## src/rtl/mips_pkg.sv

```systemverilog
// Shared MIPS field layout, format codes and FIFO occupancy type.
// Used by both the instruction encoder and decoder_32.
package mips_pkg;

  localparam int INSTR_W  = 32;
  localparam int OPCODE_W = 6;
  localparam int REG_W    = 5;
  localparam int SHAMT_W  = 5;
  localparam int FUNCT_W  = 6;
  localparam int IMM_W    = 16;
  localparam int TARGET_W = 26;

  localparam int OPCODE_LSB = 26;
  localparam int RS_LSB     = 21;
  localparam int RT_LSB     = 16;
  localparam int RD_LSB     = 11;
  localparam int SHAMT_LSB  = 6;
  localparam int FUNCT_LSB  = 0;
  localparam int IMM_LSB    = 0;
  localparam int TARGET_LSB = 0;

  localparam logic [1:0] FMT_R = 2'd0;
  localparam logic [1:0] FMT_I = 2'd1;
  localparam logic [1:0] FMT_J = 2'd2;

  typedef enum logic [1:0] {
    EMPTY = 2'd0,
    ONE   = 2'd1,
    FULL  = 2'd2
  } fifo_state_t;

endpackage

```

## src/rtl/instr_pack_32.sv

```systemverilog
// Pure field packing of R/I/J words; flags fmt=3 as not legal.
// Fields unused by the selected format never reach the word.
module instr_pack_32
  import mips_pkg::*;
(
  input  logic [1:0]          fmt,
  input  logic [OPCODE_W-1:0] opcode,
  input  logic [REG_W-1:0]    rs,
  input  logic [REG_W-1:0]    rt,
  input  logic [REG_W-1:0]    rd,
  input  logic [SHAMT_W-1:0]  shamt,
  input  logic [FUNCT_W-1:0]  alu_function,
  input  logic [IMM_W-1:0]    immediate,
  input  logic [TARGET_W-1:0] jump_target,
  output logic [INSTR_W-1:0]  word,
  output logic                legal
);

  always_comb begin
    word  = '0;
    legal = 1'b1;
    word[OPCODE_LSB +: OPCODE_W] = opcode;
    unique case (1'b1)
      (fmt == FMT_R): begin
        word[RS_LSB +: REG_W]       = rs;
        word[RT_LSB +: REG_W]       = rt;
        word[RD_LSB +: REG_W]       = rd;
        word[SHAMT_LSB +: SHAMT_W]  = shamt;
        word[FUNCT_LSB +: FUNCT_W]  = alu_function;
      end
      (fmt == FMT_I): begin
        word[RS_LSB +: REG_W]  = rs;
        word[RT_LSB +: REG_W]  = rt;
        word[IMM_LSB +: IMM_W] = immediate;
      end
      (fmt == FMT_J): begin
        word[TARGET_LSB +: TARGET_W] = jump_target;
      end
      default: begin
        word  = '0;
        legal = 1'b0;
      end
    endcase
  end

endmodule

```

## src/rtl/instr_encoder_32.sv

```systemverilog
// Encodes field bundles into 32-bit words, tags each with a word address
// and buffers them in a 2-entry FIFO between two valid/ready handshakes.
module instr_encoder_32
  import mips_pkg::*;
#(
  parameter int ADDR_W    = 8,
  parameter int BASE_ADDR = 0
) (
  input  logic                clk,
  input  logic                reset,
  input  logic                restart,
  input  logic                in_valid,
  output logic                in_ready,
  input  logic [1:0]          fmt,
  input  logic [OPCODE_W-1:0] opcode,
  input  logic [REG_W-1:0]    rs,
  input  logic [REG_W-1:0]    rt,
  input  logic [REG_W-1:0]    rd,
  input  logic [SHAMT_W-1:0]  shamt,
  input  logic [FUNCT_W-1:0]  alu_function,
  input  logic [IMM_W-1:0]    immediate,
  input  logic [TARGET_W-1:0] jump_target,
  output logic                out_valid,
  input  logic                out_ready,
  output logic [INSTR_W-1:0]  instruction,
  output logic [ADDR_W-1:0]   address,
  output logic                err_illegal,
  output logic                addr_wrap
);

  localparam logic [ADDR_W-1:0] BASE = ADDR_W'(BASE_ADDR);

  fifo_state_t         state, state_next;
  logic [INSTR_W-1:0]  head_word, tail_word, new_word;
  logic [ADDR_W-1:0]   head_addr, tail_addr;
  logic [ADDR_W-1:0]   cnt, tag;
  logic                legal, in_fire, push, pop, bad;

  instr_pack_32 u_pack (
    .fmt          (fmt),
    .opcode       (opcode),
    .rs           (rs),
    .rt           (rt),
    .rd           (rd),
    .shamt        (shamt),
    .alu_function (alu_function),
    .immediate    (immediate),
    .jump_target  (jump_target),
    .word         (new_word),
    .legal        (legal)
  );

  assign in_ready    = (state != FULL);
  assign out_valid   = (state != EMPTY);
  assign instruction = head_word;
  assign address     = head_addr;

  assign in_fire = in_valid && in_ready;
  assign push    = in_fire && legal;
  assign bad     = in_fire && !legal;
  assign pop     = out_valid && out_ready;
  // A restart retags the word arriving in the same cycle.
  assign tag     = restart ? BASE : cnt;

  always_ff @(posedge clk) begin
    if (reset) state <= EMPTY;
    else       state <= state_next;
  end

  always_comb begin
    state_next = state;
    unique case (state)
      EMPTY: if (push) state_next = ONE;
      ONE: begin
        if (push && !pop)      state_next = FULL;
        else if (pop && !push) state_next = EMPTY;
      end
      FULL: if (pop) state_next = ONE;
      default: state_next = EMPTY;
    endcase
  end

  always_ff @(posedge clk) begin
    if (reset) begin
      head_word   <= '0;
      head_addr   <= BASE;
      tail_word   <= '0;
      tail_addr   <= BASE;
      cnt         <= BASE;
      err_illegal <= 1'b0;
      addr_wrap   <= 1'b0;
    end else begin
      if (pop) begin
        if (state == FULL) begin
          head_word <= tail_word;
          head_addr <= tail_addr;
        end else if (push) begin
          head_word <= new_word;
          head_addr <= tag;
        end
      end else if (push) begin
        if (state == EMPTY) begin
          head_word <= new_word;
          head_addr <= tag;
        end else begin
          tail_word <= new_word;
          tail_addr <= tag;
        end
      end
      cnt         <= push ? tag + 1'b1 : tag;
      err_illegal <= bad || (err_illegal && !restart);
      addr_wrap   <= (push && (tag == '1)) || (addr_wrap && !restart);
    end
  end

endmodule

```

## config.mk

```make
export PLATFORM = asap7
export DESIGN_NAME = instr_encoder_32
export DESIGN_NICKNAME = d
export VERILOG_FILES = /design/src/rtl/mips_pkg.sv /design/src/rtl/instr_pack_32.sv /design/src/rtl/instr_encoder_32.sv
export SDC_FILE = /design/constraint.sdc
export NUM_CORES = 1
export LEC_CHECK = 0
export BUFFER_PORTS_ARGS = -buffer_cell BUFx4_ASAP7_75t_R
export CAP_MARGIN = 20
export CORE_MARGIN = 1
export CORE_UTILIZATION = 41
export CORNER = BC
export DETAILED_ROUTE_END_ITERATION = 10
export GPL_ROUTABILITY_DRIVEN = 0
export HOLD_SLACK_MARGIN = 6.0
export PLACE_DENSITY = 0.66
export RECOVER_POWER = 50
export SYNTH_ARGS = -nofsm -noshare
export SYNTH_HDL_FRONTEND = slang
export SYNTH_HIERARCHICAL = 1
export SYNTH_MINIMUM_KEEP_SIZE = 0
export SYNTH_SLANG_ARGS = --single-unit
```

## constraint.sdc

```tcl
# times in ps, capacitances in fF
create_clock -name clk -period 160 [get_ports clk]
set_clock_uncertainty 15 [all_clocks]
set_input_delay 0 -clock clk [delete_from_list [all_inputs] [get_ports clk]]
set_output_delay 0 -clock clk [all_outputs]
set_load 5 [all_outputs]
```

==> summary.md <==
| Metric | Value |
|---|---|
| Status | finished, violations left |
| Failing checks | setup timing |
| Routed wire per std cell | 1.927 um |
| Vias in the first global route | 6737 |
| I/O pin total | 125 |
| N_diodes | 0 |
| Area Overhead vs Synth | 43.99% |
| M3 wire length | 1.001 mm |
| Worst hold path depth | 7 |
| Vias after detailed routing | 6753 |
| PnR worst setup slack | -28.60 ps |
| Core Box Area | 183.7 um^2 |
| CTS H-tree lvls | 3 |
| GRT overflow | 0 |
| M2 wire length | 694 um |
| Ranking of synthesized cells by area | DFFHQNx1 (35%), AND2x2 (6.9%), AO221x1 (6.1%) |
| Crit end category | flop |
| Initial Util | 41.64% |
| Synth async-reset ratio | 0% |
| Post-Route WL | 1.942 mm |
| Kind of cell adding the most delay to the critical path | flip-flops |
| Hold Vio Cnt, Final | 0 |
| Worst setup SP type | flop |
| Synthesis-stage register bit count | 92 |
| WHS | 9.327 ps |
| Most numerous cell in the Yosys netlist | DFFHQNx1 |
| Headroom to the max-slew limit | 84.18% |
| Req. time, crit path | 182 ps |
| Min cycle time layout | 188.6 ps |
| DP Area | 92.93 um^2 |
| Die X | 15.66 um |
| Row count | 50 |
| Crit-path cells | BUFx3, AND4x1, AO31x2, NOR2x2, BUFx6f, AOI211x1 |
| Share of cells above drive strength 1 | 58.70% |
| Maximum clock path buffer count | 2 |
| Syn_nets | 682 |
| CTS Root Cell | BUFx4 |
| Pwr Density | 21060 nW/um^2 |
| Pre-antenna DRT Iters | 4 |
| Flop-to-flop setup slack | -29 ps |
| Via density | 6.699 |
| First-pass GRT wire length | 3.115 mm |
| CTS tree | done |
| Place WS | -19.03 ps |
| Hold path startpoint | opcode[4] |
| Clock latency on the worst-skew pair | 49 ps |
| CTS buffer count | 9 |
| Die Span Y | 15.66 um |
| Leak Pwr | 73.43 nW |
| # nets final | 984 |
| DRC | 0 |
| Crit-path max FO | 13 |
| Max Freq | 5302 MHz |
| DR iter-0 viols | 120 |
| Least-Margin Pin Slew | 50.63 ps |
| IO Port Bufs | 124 |
| Avg Inst Size Synth | 0.1273 um^2 |
| Buffers & Inverters on Critical Path | 2 |
| Post-route cell area | 110.1 um^2 |
| Layout fillers | 960 |
| Class of the tightest hold or removal check | in -> reg |
| RSZ-0062 raised after global routing | true |
| Area occupied by multi-input gates | 42.22 um^2 |
| Final Slew Violations | 0 |
| Final antenna-violating net count | 0 |
| RR Endpoint | address[0] |
| Most frequent cells after synthesis | DFFHQNx1 (92), INVx1 (90), AND2x2 (60) |
| Critical path type | reg -> reg |
| Tot GR Track Use | 9.740% |
| Reg area | 26.83 um^2 |
| Prevailing post-synth register cell | DFFHQNx1 |
| YS warnings | 33 |
| Worst Hold End | instruction[30] |
| Cell Area, Synth | 76.49 um^2 |
| Worst reg2reg path depth | 6 |
| Synthesized instance count | 601 |
| Endpoints failing setup | 92 |
| Die Area | 245.2 um^2 |
| Fin crit share | 117.9% |
| Setup TNS | -1702 ps |
| Worst r2r src | state[0] |
| Largest net degree at the start of global routing | 34 |
| Placed cell count | 817 |
| Slowest cell on crit path | DFFHQNx1 |
| Max_cap viols | 0 |
| Max incr delay on CP | 42 ps |
| CTS sink count | 92 |
| Hpwl dp | 1.298 mm |
| Clock slew at reported path FFs | 21 ps |
| M4 WL | 158 um |
| Cell variety after synth | 38 |
| Sequential cell area fraction in the yosys report | 35.07% |
| Critical Path AT | 210 ps |
| Non-Filler Instances | 1008 |
| Uppermost layer routed | M5 |
| Maximum VDD drop | 6.373 mV |
| Largest area contributor in the netlist | DFFHQNx1 |
| Synth top area share | 35.07% |
## cells in the final DEF (no fill, tap or decap), drive strengths merged, types with 26 or more instances in the layout
cell type and instances:
BUF 358, INV 94, DFFHQN 92, AND2 61, NAND2 43, OR4 42, OA211 40, OAI21 33
AO221 32, AO22 26
## tightest hold or removal path, stage by stage
cell	delay [ps]
BUFx2	11
BUFx4	17
BUFx2	13
AND2x2	14
INVx1	5
AO221x1	20
OAI21x1	7
## through the flow
stage | utilization [%] | total power [mW]
floorplan | - | 1.371
finish | 59.95 | 2.319
CTS | 59.40 | 2.317
detailed placement | 50.59 | 1.539
global route | 59.95 | 2.376
global placement | 50.59 | 1.533
## layout make-up
class / count / area share, %
multi-input combinational: 364 / 38.34
timing repair buffer: 344 / 28.63
tap: 100 / 2.648
clock inverter: 2 / 0.1721
inverter: 92 / 3.799
clock buffer: 14 / 2.052
sequential: 92 / 24.36
## state kept, by name (all words and copies together), names as in the netlist
register	count
addr_wrap	1
address	8
cnt	8
err_illegal	1
instruction	32
state	2
tail_addr	8
tail_word	32
## layer usage
| metal | vias up | global-route usage, % |
|---|---|---|
| M7 | - | 0 |
| M3 | 395 | 21.23 |
| M1 | 2721 | - |
| M4 | 89 | 2.045 |
| M6 | 0 | 0 |
| M2 | 3548 | 20.02 |
| M5 | 0 | 3.716 |
## worst max path at each step
stage | startpoint | to | depth (start not counted)
detailed placement | state[0] | tail_addr[7] | 5
floorplan | state[1] | cnt[7] | 4
finish | state[0] | address[0] | 6
global placement | state[0] | tail_word[29] | 5
global route | state[0] | instruction[25] | 7
CTS | state[0] | address[3] | 6
## repair_timing
| action | CTS | global route |
|---|---|---|
| endpoints found under the hold margin | 92 | 0 |
| setup endpoints to repair | 88 | 93 |
| gates resized for setup | 30 | 15 |
| setup buffers | 6 | 2 |
| hold buffers | 157 | 0 |
| pin swaps | 12 | 25 |
| gates cloned | 9 | 2 |
## cell families (layout without fill, tap and decap cells)
group / Yosys count / in the layout / synth area share, %
compound gates: 183 / 183 / 31.66
simple gates: 178 / 180 / 21.60
buf+inv: 147 / 452 / 11.46
xor+xnor: 1 / 1 / 0.2097
flops: 92 / 92 / 35.07
## power by group
part           switching (mW)  internal [mW]  total, mW
Sequential             0.0289          0.928      0.957
Combinational           0.295          0.371      0.666
Clock                   0.315          0.381      0.696
Total                   0.639           1.68       2.32
Note: power is estimated with default switching activity, not from simulation.
